## src/rtl/tiny_eth_pkg.sv

```systemverilog
// Shared types and constants for the tiny Ethernet receive path.
// CRC constants are used only when TINY_ETH_RX_CRC_EN is defined.
package tiny_eth_pkg;

  typedef enum logic [1:0] {
    IDLE,
    PRE,
    DATA,
    DROP
  } rx_state_t;

  typedef struct packed {
    logic fcs;
    logic rxer;
    logic dribble;
    logic too_long;
    logic runt;
  } rx_status_t;

  localparam logic [3:0] ETH_PRE_NIBBLE = 4'h5;
  localparam logic [3:0] ETH_SFD_NIBBLE = 4'hD;

  localparam logic [47:0] ETH_BCAST =
    48'hFFFF_FFFF_FFFF;

  localparam logic [31:0] CRC_POLY    = 32'h04C1_1DB7;
  localparam logic [31:0] CRC_INIT    = 32'hFFFF_FFFF;
  localparam logic [31:0] CRC_RESIDUE = 32'hC704_DD7B;

  function automatic logic [31:0] bit_rev32(
    input logic [31:0] v
  );
    logic [31:0] r;
    r = '0;
    for (int i = 0; i < 32; i++) begin
      r[i] = v[31-i];
    end
    return r;
  endfunction

endpackage

```

## src/rtl/tiny_eth_crc32.sv

```systemverilog
// Reflected CRC-32 over one byte per enabled cycle.
// nxt is the register value after absorbing the current byte.
module tiny_eth_crc32
  import tiny_eth_pkg::*;
(
  input  logic        clk,
  input  logic        rst_n,
  input  logic        clear,
  input  logic        enable,
  input  logic [7:0]  data,
  output logic [31:0] crc,
  output logic [31:0] nxt
);

  localparam logic [31:0] RPOLY =
    bit_rev32(CRC_POLY);

  logic [31:0] acc;

  always_comb begin
    acc = crc ^ {24'h0, data};
    for (int i = 0; i < 8; i++) begin
      if (acc[0]) acc = (acc >> 1) ^ RPOLY;
      else        acc = acc >> 1;
    end
    nxt = acc;
  end

  always_ff @(posedge clk or negedge rst_n) begin
    if (!rst_n) begin
      crc <= CRC_INIT;
    end else if (clear) begin
      crc <= CRC_INIT;
    end else if (enable) begin
      crc <= nxt;
    end
  end

endmodule

```

## src/rtl/tiny_eth_rx_ctrl.sv

```systemverilog
// PHY nibble to byte-stream receive controller with framing and status.
// Define TINY_ETH_RX_CRC_EN to enable FCS checking.
module tiny_eth_rx_ctrl
  import tiny_eth_pkg::*;
#(
  parameter int MIN_LEN = 64,
  parameter int MAX_LEN = 1518,
  parameter int PRE_MIN = 2
) (
  input  logic        rx_clk,
  input  logic        rst,
  input  logic        rx_en,
  input  logic        rx_er,
  input  logic [3:0]  rx_data,
  input  logic        cfg_enable,
  input  logic        cfg_promisc,
  input  logic [47:0] cfg_mac_addr,
  output logic [7:0]  out_data,
  output logic        out_valid,
  output logic        out_sof,
  output logic        out_eof,
  output logic [4:0]  out_status,
  output logic        out_drop,
  output logic        stat_ok,
  output logic        stat_err,
  output logic        busy
);

  localparam int CW = $clog2(MAX_LEN + 2);
  localparam logic [CW-1:0] CNT_LONG =
    CW'(MAX_LEN + 1);
  localparam logic [CW-1:0] CNT_MIN = CW'(MIN_LEN);
  localparam logic [CW-1:0] CNT_DA = CW'(5);

  rx_state_t     state;
  logic [3:0]    pre_cnt;
  logic [3:0]    low_nib;
  logic          nib_hi;
  logic          hold_vld;
  logic          first;
  logic          rxer;
  logic          drop;
  logic [7:0]    hold;
  logic [CW-1:0] cnt;
  logic [39:0]   da;

  logic [7:0]    new_byte;
  logic [CW-1:0] cnt_inc;
  logic          byte_done;
  logic [47:0]   da_full;
  logic          da_hit;
  logic          fcs_bad;
  logic          fcs_bad_long;
  rx_status_t    st_end;
  rx_status_t    st_long;

  assign new_byte  = {rx_data, low_nib};
  assign cnt_inc   = (cnt == '1) ? cnt
                   : cnt + CW'(1);
  assign byte_done = (state == DATA) && rx_en
                   && nib_hi;
  assign da_full   = {da, new_byte};
  assign da_hit    = (da_full == cfg_mac_addr)
                   || (da_full == ETH_BCAST)
                   || da_full[40]
                   || cfg_promisc;
  assign busy      = (state != IDLE);

`ifdef TINY_ETH_RX_CRC_EN
  logic [31:0] crc;
  logic [31:0] crc_nxt;

  tiny_eth_crc32 u_crc (
    .clk    (rx_clk),
    .rst_n  (rst),
    .clear  (state == PRE),
    .enable (byte_done),
    .data   (new_byte),
    .crc    (crc),
    .nxt    (crc_nxt)
  );

  assign fcs_bad =
    bit_rev32(crc) != CRC_RESIDUE;
  assign fcs_bad_long =
    bit_rev32(crc_nxt) != CRC_RESIDUE;
`else
  assign fcs_bad      = 1'b0;
  assign fcs_bad_long = 1'b0;
`endif

  // Status for a normal end vs. the LONG cut-off edge
  always_comb begin
    st_end          = '0;
    st_end.fcs      = fcs_bad;
    st_end.rxer     = rxer;
    st_end.dribble  = nib_hi;
    st_end.runt     = cnt < CNT_MIN;
    st_long          = '0;
    st_long.fcs      = fcs_bad_long;
    st_long.rxer     = rxer | rx_er;
    st_long.too_long = 1'b1;
  end

  always_ff @(posedge rx_clk or negedge rst) begin
    if (!rst) begin
      state      <= IDLE;
      pre_cnt    <= '0;
      low_nib    <= '0;
      nib_hi     <= 1'b0;
      hold_vld   <= 1'b0;
      first      <= 1'b0;
      rxer       <= 1'b0;
      drop       <= 1'b0;
      hold       <= '0;
      cnt        <= '0;
      da         <= '0;
      out_data   <= '0;
      out_valid  <= 1'b0;
      out_sof    <= 1'b0;
      out_eof    <= 1'b0;
      out_status <= '0;
      out_drop   <= 1'b0;
      stat_ok    <= 1'b0;
      stat_err   <= 1'b0;
    end else begin
      out_valid  <= 1'b0;
      out_sof    <= 1'b0;
      out_eof    <= 1'b0;
      out_status <= '0;
      out_drop   <= 1'b0;
      stat_ok    <= 1'b0;
      stat_err   <= 1'b0;
      unique case (state)
        IDLE: begin
          if (rx_en && cfg_enable &&
              rx_data == ETH_PRE_NIBBLE) begin
            state   <= PRE;
            pre_cnt <= 4'd1;
          end
        end
        PRE: begin
          if (rx_en &&
              rx_data == ETH_PRE_NIBBLE) begin
            if (pre_cnt != 4'hF)
              pre_cnt <= pre_cnt + 4'd1;
          end else if (rx_en &&
              rx_data == ETH_SFD_NIBBLE &&
              pre_cnt >= 4'(PRE_MIN)) begin
            state    <= DATA;
            nib_hi   <= 1'b0;
            hold_vld <= 1'b0;
            first    <= 1'b1;
            rxer     <= 1'b0;
            drop     <= 1'b0;
            cnt      <= '0;
          end else begin
            state <= IDLE;
          end
        end
        DATA: begin
          if (!rx_en) begin
            state      <= IDLE;
            out_valid  <= hold_vld;
            out_data   <= hold;
            out_sof    <= hold_vld & first;
            out_eof    <= hold_vld;
            out_drop   <= hold_vld & drop;
            out_status <= st_end;
            stat_ok    <= (st_end == '0) && !drop;
            stat_err   <= (st_end != '0);
          end else begin
            rxer   <= rxer | rx_er;
            nib_hi <= !nib_hi;
            if (!nib_hi) begin
              low_nib <= rx_data;
            end else begin
              cnt      <= cnt_inc;
              hold     <= new_byte;
              hold_vld <= 1'b1;
              if (cnt < CNT_DA)
                da <= {da[31:0], new_byte};
              if (cnt == CNT_DA)
                drop <= !da_hit;
              if (hold_vld) begin
                out_valid <= 1'b1;
                out_data  <= hold;
                out_sof   <= first;
                first     <= 1'b0;
              end
              // Held byte closes the frame as LONG
              if (cnt_inc == CNT_LONG) begin
                state      <= DROP;
                out_eof    <= 1'b1;
                out_status <= st_long;
                out_drop   <= drop;
                stat_err   <= 1'b1;
              end
            end
          end
        end
        DROP: begin
          if (!rx_en) state <= IDLE;
        end
        default: state <= IDLE;
      endcase
    end
  end

endmodule
```

## config.mk

```make
export PLATFORM = ihp-sg13g2
export DESIGN_NAME = tiny_eth_rx_ctrl
export DESIGN_NICKNAME = d
export VERILOG_FILES = /design/src/rtl/tiny_eth_pkg.sv /design/src/rtl/tiny_eth_crc32.sv /design/src/rtl/tiny_eth_rx_ctrl.sv
export SDC_FILE = /design/constraint.sdc
export NUM_CORES = 1
export LEC_CHECK = 0
export BUFFER_PORTS_ARGS = -buffer_cell sg13g2_buf_2
export CAP_MARGIN = 20
export CORE_MARGIN = 20
export CORE_UTILIZATION = 45
export DETAILED_ROUTE_END_ITERATION = 6
export PLACE_DENSITY = 0.67
export SLEW_MARGIN = 25
export SYNTH_ARGS = -nofsm -noshare
export SYNTH_HDL_FRONTEND = slang
export SYNTH_SLANG_ARGS = --single-unit
```

## constraint.sdc

```tcl
create_clock -name rx_clk -period 1.35 [get_ports rx_clk]
set_input_delay 0.135 -clock rx_clk [delete_from_list [all_inputs] [get_ports rx_clk]]
set_output_delay 0.135 -clock rx_clk [all_outputs]
set_load 0.1 [all_outputs]
```

# After elaboration in Yosys (flattened, before gate mapping)
# Index checks and enable logic that the tools add are counted.
# W data, S select, Z words.
# op_classes
add_sub_neg,2
order_cmp,3
n_eq_ne,25
n_mux,64
bitwise_logic,4
n_reduce_logical,28
# op_table
operator,count
$mux W11,5
$eq A48 B48 Y1,1
$eq A48 B48 Y1 const B,1
$mux W1,34
$mux W4,7
$mux W8,3
$eq A11 B11 Y1 const B,2
$pmux W11 S2,1
$ne A2 B2 Y1 const B,9
$mux W2,7
$reduce_and A4 Y1,3
$reduce_and A6 Y1,2
$add A11 B1 Y11 const B,1
$eq A11 B3 Y1 const B,1
$lt A11 B3 Y1 const B,1
$lt A11 B7 Y1 const B,1
$pmux W1 S2,5
$reduce_and A5 Y1,2
$reduce_and A3 Y1,3
$pmux W2 S4,1
$pmux W4 S2,1
$logic_and A1 B1 Y1,6
$ne A2 B1 Y1 const B,3
$reduce_bool A2 Y1,3
other kinds (17),23
# word_totals
regBits,93
in_bits,58
out_inout_bits,20
word_cells,145

# Longest topological paths before layout
# Gate-level depths: netlist of run 1.
# depth
word_depth,9
ltp_mapped,8

# Worst setup path before layout of run 1
# OpenSTA, ideal clock, no wires.
# synth_path
kind,flip-flop to flip-flop
from,register cnt[7]
to,register da[7]
setup_time_ps,122
arrival_time_ps,1052
setup_slack_ps,175
path_stages_with_launch,8
cell_sequence,dfrbpq_1 > buf_2 > or4_1 > nor3_1 > and3_1 > buf_2 > buf_4 > mux2_1
# synth_via
elab_chain_len,2
# synth_lines
item,line,text
"start, declared",tiny_eth_rx_ctrl.sv:44,logic [CW-1:0] cnt;
"start signal, assigned",tiny_eth_rx_ctrl.sv:178,cnt <= cnt_inc;
$lt A11 B3 Y1,tiny_eth_rx_ctrl.sv:181,if (cnt < CNT_DA)
$reduce_and A4 Y1 (no line),-,
"end signal, assigned",tiny_eth_rx_ctrl.sv:182,"da <= {da[31:0], new_byte};"
"end, declared",tiny_eth_rx_ctrl.sv:45,logic [39:0] da;
# No other way between the ends.
# A chain may end at the register's enable or synchronous reset.

# Final worst setup path of run 1
# layout_path
from,register cnt[6]
to,register da[34]
# The elaborated chain is that of the path after synthesis.

==> flow_summary_export.csv, run 1 <==
group,metric,value,unit
outcome,status,"finished, violations left",
outcome,violations,"fanout limit",
sta,finalSetupViolations,0,
sta,max_freq,777,MHz
critical_path,cp.arrival,1.50,ns
critical_path,slowest_delay,0.24,ns
critical_path,startpoint_type,"register",
grt,grt_pass1_vias,3218,
grt,grt_max_degree,17,
synth,synth-xor-area-share,9.01,%
synth,synthCells,377,
routing,dr.pass1.iters,4,
finish,fill_cells,914,
pwr,power_per_cell_area,580,nW/um^2
synth,ys_seq_area_share,56.0,%
synth,syn_area_per_cell,21.4,sq um
critical_path,cp_max_fo,8,
clock_network,clock_latency,0.34,ns
floorplan,rows,34,
routing,avgRoutedWirePerCell,29.5,um
floorplan,die-area,30200,sq um
critical_path,crit_type,"register to register",
clock_network,clock_path_buffers,2,
sta,drv_fanout,1,
synth,syn_nets,435,
pwr,leakage,538,nW
routing,drtIter0Drc,132,
place,dp_hpwl,11800,um
grt,antenna_found_initial,0,
grt,gr-usage-all-layers,6.71,%
sta,setup_slack,0.0624,ns
min_path,min_path_type,"input port to register",
place,port-buffer-count,76,
synth,syn-cell-area,8050,sq um
run,drv_cap,0,
clock_network,htree_levels,4,
routing,wl,15000,um
floorplan,io_pins,78,
place,place.gp.congestion,0.554,
synth,ys_ff_latch,92,
finish,area_growth,16.9,%
place,place_area,8910,sq um
routing,drtAntennaViolNets,0,
synth,muxShareOfSynthArea,14.0,%
synth,synthTopCellsByCount,"92 x dfrbpq_1, 62 x mux2_1, 48 x xor2_1",
min_path,hold_path_end,"stat_ok$_DFF_PN0_",
floorplan,dieWidth,174,um
grt,grt_pass1_wl,22600,um
floorplan,initial_utilization,47.0,%
clock_network,cts_buffers,17,
pwr,peakVddDrop,0.00622,V
synth,synth_top_flop_cell,"dfrbpq_1",
critical_path,cp.buffers_inverters,2,
synth,yosysTopAreaCell,"dfrbpq_1",
clock_network,cts_tree,"done",
clock_network,clk_pin_slew,0.04,ns
synth,synthSimpleGateAreaFrac,12.6,%
synth,synth.top_cell.area_share,56.0,%
finish,fin_area,9410,sq um
floorplan,die_h,174,um
synth,synth_comb_area_leader,"multiplexers",
routing,drc_errors,0,
synth,synthDistinctLibCells,33,
critical_path,regToRegEndpoint,"da[34]$_DFFE_PN0P_",
floorplan,core,17100,sq um
sta,skew,0.00511,ns
place,pre_cts_slack,-0.136,ns
grt,grt_remaining_overflow,0,
synth,synth_compound_area_share,4.91,%
critical_path,cp_top_family,"simple AND/OR/NAND/NOR gates",
critical_path,crit-reg2reg-launch,"cnt[6]$_DFFE_PN0P_",
sta,relSlewSlack,83.1,%
synth,ys_warn_count,1,
finish,antenna_cells,0,
floorplan,tap-cell-count,0,
critical_path,worstSetupStartpoint,"cnt[6]$_DFFE_PN0P_",
critical_path,rrSetupSlack,0.06,ns
sta,hold_viol_final,0,
sta,worst_pin_slew,0.423,ns
critical_path,cp_cell_sequence,"or4_1, nor3_1, and3_2, buf_1, buf_4, mux2_1",
critical_path,cp.required,1.57,ns
finish,drive_gt1_share,22.5,%
critical_path,crit_slowest_cell,"or4_1",
routing,route.vias.total,3107,
min_path,min-delay-start,"rx_en",
sta,period_needed,1.29,ns
finish,nets,563,
sta,finalCritPeriodShare,95.4,%
clock_network,cts-root-buf,"buf_4",
clock_network,clock_sinks,92,
min_path,hold_depth,2,
synth,synthTopCellsByArea,"dfrbpq_1 56%, mux2_1 14%, xor2_1 8.7%",
sta,drv_slew,0,
critical_path,rr_worst_depth,6,
synth,synth.most_common_cell,"dfrbpq_1",
critical_path,endpoint_kind,"register",
routing,routed_via_density,6.13,
-- what timing repair did --
| action | in CTS | in global routing |
|---|---|---|
| hold buffers | 1 | 0 |
| endpoints found under the setup margin | 12 | 10 |
| hold endpoints to repair | 1 | 0 |
| gates resized for setup | 2 | 6 |
| setup buffers | 2 | 4 |
| pin swaps | 2 | 3 |
-- worst max path at each step --
stage | depth (start not counted) | slack (ns) | endpoint
6_report | 6 | 0.06 | da[34]$_DFFE_PN0P_
5_1_grt | 6 | -0.003 | da[8]$_DFFE_PN0P_
4_1_cts | 6 | 0.006 | da[0]$_DFFE_PN0P_
3_5_place_dp | 6 | -0.14 | da[37]$_DFFE_PN0P_
3_3_place_gp | 5 | -0.03 | out_status[3]$_DFF_PN0_
2_1_floorplan | 7 | 0.18 | da[7]$_DFFE_PN0P_
-- state kept, by name (all words and copies together), names as in the netlist, 2 cells and up --
signal	flops
out_status	4
cnt	11
hold	8
pre_cnt	4
out_data	8
da	40
state	2
low_nib	4
-- cells in the final DEF, fill, tap and decap left out, types with 6 or more instances in the layout --
master / instances
nand2_1: 8
nor3_1: 10
nand2b_1: 7
a21oi_1: 16
nor4_1: 14
buf_2: 80
nor2_1: 11
nand4_1: 7
and2_1: 12
nand3_1: 6
buf_4: 7
buf_1: 43
mux2_1: 62
o21ai_1: 16
dfrbpq_1: 92
xor2_1: 48
buf_8: 17
inv_1: 13
-- cell type report --
type / count / area, sq um / share of cell area, %
clock inverters: 4 / 21.8 / 0.231
clock buffers: 17 / 392 / 4.16
flip-flops and latches: 92 / 4510 / 47.9
repair buffers: 131 / 1160 / 12.4
multi-input cells: 253 / 3270 / 34.7
tie cells: 1 / 7.26 / 0.0771
inverters: 9 / 49.0 / 0.521
-- cell families after synthesis --
kind of cell	after synthesis
AND/OR/NAND/NOR	100
multiplexers	62
buffers and inverters	31
AO/OA/AOI/OAI	41
other	1
XOR/XNOR	50
flip-flops	92
-- layer usage --
| metal | part of all wire [%] | track usage [%] | vias up | wire, um |
|---|---|---|---|---|
| Metal5 | 0.033 | 0 | - | 5 |
| Metal4 | 1.3 | 0 | 2 | 194 |
| Metal3 | 43 | 10.7 | 43 | 6500 |
| Metal2 | 55 | 16.8 | 1411 | 8260 |
| Metal1 | - | - | 1651 | - |
-- power by group --
| part | total [mW] | internal (mW) | switching, mW |
|---|---|---|---|
| logic | 0.200 | 0.0909 | 0.109 |
| clock network | 1.56 | 0.902 | 0.661 |
| registers | 3.69 | 3.68 | 0.00901 |
| total | 5.45 | 4.67 | 0.779 |
-- through the flow --
| stage | setup TNS (ns) | power, mW | cells | utilization [%] | hold WS [ns] |
|---|---|---|---|---|---|
| CTS | 0 | 5.48 | 503 | 54.6 | 0.0133 |
| global placement | -0.0456 | 3.92 | 478 | 51.9 | 0.265 |
| global route | -0.00332 | 5.60 | 507 | 54.9 | 0.00593 |
| detailed placement | -1.14 | 3.93 | 479 | 51.9 | 0.271 |
| floorplan | 0 | 3.80 | 377 | - | 0.232 |
| finish | 0 | 5.45 | 507 | 54.9 | 0.0172 |
No activity file was read; power rests on OpenSTA's default activity.
==> run 2: changes to the inputs <==
--- a/config.mk
+++ b/config.mk
@@ -10,6 +10,7 @@
 export CORE_MARGIN = 20
 export CORE_UTILIZATION = 45
 export DETAILED_ROUTE_END_ITERATION = 6
+export GPL_ROUTABILITY_DRIVEN = 0
 export PLACE_DENSITY = 0.67
 export SLEW_MARGIN = 25
 export SYNTH_ARGS = -nofsm -noshare
==> constraint.sdc (replaced) <==
create_clock -name rx_clk -period 1.35 [get_ports rx_clk]
set_input_delay 0.0675 -clock rx_clk [delete_from_list [all_inputs] [get_ports rx_clk]]
set_output_delay 0.0675 -clock rx_clk [all_outputs]
set_load 0.1 [all_outputs]
==> run 2 against run 1 <==
Global-route usage is 0.18 points higher. Sequential power is essentially flat. Critical path type unchanged. Sequential cell count unchanged. Die area is the same. Worst hold slack gained 0.12 ns. Clock power about the same. The run still ends with fanout limit unresolved. Clock-buffer cell count stayed put. Power increased by 0.14%.
==> flow_summary_export.csv, run 2 (synthesis gave the netlist of run 1 again) <==
group,metric,value,unit
outcome,status,"finished, violations left",
outcome,violations,"fanout limit",
clock_network,clk_pin_slew,0.04,ns
critical_path,endpoint_kind,"register",
critical_path,cp.buffers_inverters,3,
finish,regMostFlops,"da",
floorplan,die_h,174,um
routing,drtAntennaViolNets,0,
clock_network,clock_path_buffers,2,
pwr,power_per_cell_area,573,nW/um^2
run,drv_cap,0,
pwr,intPower,4.69,mW
routing,drtIter0Drc,149,
critical_path,cp.required,1.57,ns
sta,setup_slack,0.0764,ns
finish,nets,567,
finish,final_common_cell,"dfrbpq_1",
sta,drv_fanout,1,
routing,drc_errors,0,
grt,antenna_found_initial,0,
sta,period_needed,1.27,ns
routing,metal3WireLength,6470,um
critical_path,worstSetupStartpoint,"cnt[6]$_DFFE_PN0P_",
sta,worst_pin_slew,0.389,ns
sta,relSlewSlack,84.5,%
grt,grt_pass1_vias,3436,
clock_network,clock_latency,0.34,ns
routing,route.vias.total,3115,
min_path,min-delay-start,"cfg_mac_addr[42]",
critical_path,cp_cell_sequence,"or4_1, nor3_1, and3_1, buf_8, buf_8, buf_4, mux2_1",
clock_network,htree_levels,4,
pwr,peakVddDrop,0.00727,V
routing,wl,15100,um
finish,final_util,55.6,%
critical_path,crit_end,"da[0]$_DFFE_PN0P_",
clock_network,cts-root-buf,"buf_4",
grt,grt_pass1_wl,23500,um
critical_path,regToRegEndpoint,"da[0]$_DFFE_PN0P_",
sta,skew,0.00477,ns
sta,finalCritPeriodShare,94.3,%
finish,area_growth,18.4,%
grt,gr-usage-all-layers,6.89,%
critical_path,critPathMostFrequentCell,"buf_8",
critical_path,cp_max_fo,8,
finish,antenna_cells,0,
clock_network,clock_sinks,92,
critical_path,rrSetupSlack,0.08,ns
pwr,p_sw_share,14.2,%
routing,dr.pass1.iters,4,
floorplan,die-area,30200,sq um
critical_path,cp_top_family,"simple AND/OR/NAND/NOR gates",
critical_path,slowest_delay,0.24,ns
finish,drive_gt1_share,22.1,%
routing,routed_via_density,6.10,
critical_path,crit_type,"register to register",
sta,max_freq,785,MHz
critical_path,rr_worst_depth,7,
clock_network,cts_tree,"done",
pwr,power_frac_comb,3.9,%
sta,hold_viol_final,0,
sta,timing.hold.ws,0.137,ns
critical_path,startpoint_type,"register",
sta,finalSetupViolations,0,
finish,top_regs,"da x40, cnt x11",
critical_path,crit_slowest_cell,"or4_1",
critical_path,crit-reg2reg-launch,"cnt[6]$_DFFE_PN0P_",
floorplan,tap-cell-count,0,
place,pre_cts_slack,-0.104,ns
routing,wl_metal2,8250,um
floorplan,core,17100,sq um
floorplan,initial_utilization,47.0,%
pwr,clkPwrFrac,28.5,%
critical_path,cp.arrival,1.49,ns
min_path,min_path_type,"input port to register",
grt,grt_max_degree,17,
clock_network,cts_buffers,17,
pwr,pwr-share-seq,67.6,%
routing,avgRoutedWirePerCell,29.5,um
sta,drv_slew,0,
pwr,leakage,534,nW
finish,fin_area,9540,sq um
place,dp_hpwl,12100,um
critical_path,cp_num_cells,7,
floorplan,io_pins,78,
place,place_area,8930,sq um
floorplan,rows,34,
sta,grt_setup_unrepaired,"no",
grt,grt_remaining_overflow,0,
finish,largest_register_ff_count,40,
place,port-buffer-count,76,
pwr,power.switching,0.774,mW
sta,tns,0,ns
floorplan,dieWidth,174,um
finish,final_cell_mix,"91 x dfrbpq_1, 78 x buf_2, 62 x mux2_1",
routing,wl_metal4,347,um
==> run 2: worst min path at each step <==
stage                                         to  depth (start not counted)
after CTS                 low_nib[3]$_DFFE_PN0P_                          2
after detailed placement       out_sof$_DFF_PN0_                          1
after floorplan               cnt[0]$_DFFE_PN0P_                          0
after global placement         out_sof$_DFF_PN0_                          1
final                           drop$_DFFE_PN0P_                          6
after global routing            drop$_DFFE_PN0P_                          6
==> run 2: tightest hold or removal path: stages <==
cell	delay, ns
buf_2	0.06
xor2_1	0.07
nor4_1	0.05
nand4_1	0.04
nor3_1	0.04
o21ai_1	0.08
==> run 2: layout make-up <==
cell class / count / area, sq um
Fill cell: 899 / 7610
Sequential cell: 92 / 4510
Multi-Input combinational cell: 253 / 3260
Timing Repair Buffer: 135 / 1300
Clock buffer: 17 / 392
Inverter: 9 / 49.0
Clock inverter: 4 / 21.8
Tie cell: 1 / 7.26
==> run 2: power groups by stage <==
stage / clock network (mW) / logic, mW / registers [mW]
floorplan: 0 / 0.0712 / 3.73
global placement: 0 / 0.194 / 3.73
detailed placement: 0 / 0.198 / 3.73
CTS: 1.59 / 0.212 / 3.69
global route: 1.69 / 0.233 / 3.69
finish: 1.56 / 0.214 / 3.69
==> run 2: metrics by stage <==
stage	power, mW	cells
4_1_cts	5.50	506
2_1_floorplan	3.80	377
3_5_place_dp	3.93	478
5_1_grt	5.61	511
6_report	5.46	511
3_3_place_gp	3.92	476
==> run 2: timing repair <==
item                       4_1_cts  5_1_grt
gates resized for setup          2        2
pin swaps                        0        3
setup endpoints to repair        8       14
hold endpoints to repair        15        4
hold buffers                     7        2
setup buffers                    0        3
==> run 2: metal layers <==
layer   part of all wire, %  vias to the layer above  global-route usage (%)
Metal5                    0                        -                       0
Metal4                  2.3                        0                   0.194
Metal3                   43                       54                    10.8
Metal2                   55                     1402                    17.3
Metal1                    -                     1659                       -
==> run 3: changes to the inputs <==
--- a/config.mk
+++ b/config.mk
@@ -12,6 +12,8 @@
 export DETAILED_ROUTE_END_ITERATION = 6
 export GPL_ROUTABILITY_DRIVEN = 0
 export PLACE_DENSITY = 0.67
+export SETUP_SLACK_MARGIN = 0.1
+export SKIP_CTS_REPAIR_TIMING = 1
 export SLEW_MARGIN = 25
 export SYNTH_ARGS = -nofsm -noshare
 export SYNTH_HDL_FRONTEND = slang
==> run 3 against run 2 <==
The flow still finishes with violations (fanout limit). Die area is the same. Sequential cell count is the same. Clock power is essentially flat. Setup slack gained 0.047 ns. Clock-buffer cell count is the same. Sequential power is essentially flat. Global-route usage is essentially flat. Sequential share of layout area shrank 0.62 points. Critical path depth grew 1. Worst hold slack lost 0.0027 ns. Non-clock buffer count grew 12. Cell area grew 1.4%. Critical endpoint is now da[11]$_DFFE_PN0P_. Largest power group unchanged.
==> flow_summary_export.csv, run 3 (synthesis gave the netlist of run 1 again) <==
group,metric,value,unit
min_path,min_path_type,"input port to register",
grt,grt_max_degree,17,
floorplan,initial_utilization,47.0,%
routing,drc_errors,0,
place,place_area,8930,sq um
critical_path,rrSetupSlack,0.12,ns
clock_network,htree_levels,4,
floorplan,io_pins,78,
sta,worst_pin_slew,0.346,ns
routing,routed_via_density,6.07,
routing,wl,15400,um
outcome,violations,"fanout limit",
grt,gr-usage-all-layers,6.87,%
sta,tns,0,ns
finish,final_common_cell,"dfrbpq_1",
routing,avgRoutedWirePerCell,29.4,um
sta,finalSetupViolations,0,
critical_path,crit_type,"register to register",
sta,timing.hold.ws,0.134,ns
outcome,status,"finished, violations left",
place,placedCellCount,478,
critical_path,crit-reg2reg-launch,"state[0]$_DFFE_PN0P_",
clock_network,cts-root-buf,"buf_4",
sta,hold_viol_final,0,
clock_network,clk_pin_slew,0.04,ns
clock_network,clock_sinks,92,
clock_network,clock_path_buffers,2,
grt,grt_remaining_overflow,0,
finish,largest_register_ff_count,40,
critical_path,cp.required,1.57,ns
pwr,leakage,527,nW
floorplan,tap-cell-count,0,
min_path,hold_path_end,"drop$_DFFE_PN0P_",
grt,antenna_found_initial,0,
critical_path,cp_cell_sequence,"nand3b_1, buf_4, nor2_2, and3_1, buf_8, buf_8, buf_8, mux2_1",
sta,finalCritPeriodShare,90.8,%
floorplan,die_h,174,um
critical_path,critPathMostFrequentCell,"buf_8",
finish,fin_cells,523,
grt,grt_pass1_vias,3395,
floorplan,dieWidth,174,um
finish,area_growth,20.1,%
min_path,hold_depth,6,
floorplan,core,17100,sq um
sta,drv_fanout,1,
critical_path,cp.arrival,1.45,ns
finish,regMostFlops,"da",
clock_network,cts_buffers,17,
critical_path,endpoint_kind,"register",
place,dp_hpwl,12100,um
finish,regArea,4510,sq um
routing,route.vias.total,3174,
finish,multiInputGateArea,3280,sq um
finish,nets,579,
sta,grt_setup_unrepaired,"yes",
critical_path,rr_worst_depth,8,
run,drv_cap,0,
critical_path,slowest_delay,0.21,ns
routing,drtAntennaViolNets,0,
clock_network,clock_latency,0.34,ns
place,port-buffer-count,76,
finish,fill_cells,898,
finish,antenna_cells,0,
pwr,peakVddDrop,0.00505,V
critical_path,regToRegEndpoint,"da[11]$_DFFE_PN0P_",
routing,drtIter0Drc,214,
floorplan,die-area,30200,sq um
sta,relSlewSlack,86.2,%
pwr,total_power,5.47,mW
finish,fin_area,9670,sq um
sta,skew,0.00488,ns
finish,drive_gt1_share,22.8,%
min_path,min-delay-start,"cfg_mac_addr[42]",
critical_path,crit_slowest_cell,"dfrbpq_1",
grt,grt_pass1_wl,23400,um
critical_path,startpoint_type,"register",
finish,final_cell_mix,"89 x dfrbpq_1, 78 x buf_2, 62 x mux2_1",
finish,top_regs,"da x40, cnt x11",
routing,dr.pass1.iters,4,
pwr,power_per_cell_area,565,nW/um^2
floorplan,rows,34,
sta,period_needed,1.23,ns
critical_path,cp_max_fo,8,
sta,max_freq,815,MHz
clock_network,cts_tree,"done",
sta,drv_slew,0,
-- run 3: critical path: cells and delay by family (launching register included) --
family | cells | cell delay [ns]
and+or+nand+nor | 3 | 0.38
buffers and inverters | 4 | 0.37
DFF | 1 | 0.21
muxes | 1 | 0.16
-- run 3: per-layer routing --
| layer | vias up | track usage, % | wire [um] |
|---|---|---|---|
| Metal4 | 0 | 0.179 | 299 |
| Metal5 | - | 0 | 0 |
| Metal2 | 1440 | 17.3 | 8580 |
| Metal3 | 47 | 10.8 | 6520 |
| Metal1 | 1687 | - | - |
-- run 3: power breakdown --
part	total [mW]	switching [mW]	internal [mW]
Sequential	3.69	0.00928	3.68
Clock	1.56	0.658	0.902
Combinational	0.217	0.113	0.104
Total	5.47	0.780	4.69
-- run 3: layout make-up --
cell class	instances	area share [%]
Multi-Input combinational cell	253	33.9
Timing Repair Buffer	147	14.6
Tie cell	1	0.0750
Sequential cell	92	46.7
Inverter	9	0.507
Clock buffer	17	4.05
Clock inverter	4	0.225
-- run 3: how the worst max path moves through the flow --
stage	slack, ns	startpoint	endpoint
2_1_floorplan	0.18	cnt[7]$_DFFE_PN0P_	da[7]$_DFFE_PN0P_
3_3_place_gp	0.05	cnt[4]$_DFFE_PN0P_	out_status[3]$_DFF_PN0_
3_5_place_dp	-0.10	cnt[7]$_DFFE_PN0P_	da[35]$_DFFE_PN0P_
4_1_cts	-0.12	cnt[7]$_DFFE_PN0P_	da[0]$_DFFE_PN0P_
5_1_grt	0.05	rx_data[2]	pre_cnt[1]$_DFFE_PN0P_
6_report	0.12	state[0]$_DFFE_PN0P_	da[11]$_DFFE_PN0P_
-- run 3: stage by stage --
step	setup WS (ns)	util, %
floorplan	0.175	-
global placement	0.0479	52.0
detailed placement	-0.104	52.1
CTS	-0.116	54.5
global route	0.0499	56.4
finish	0.124	56.4
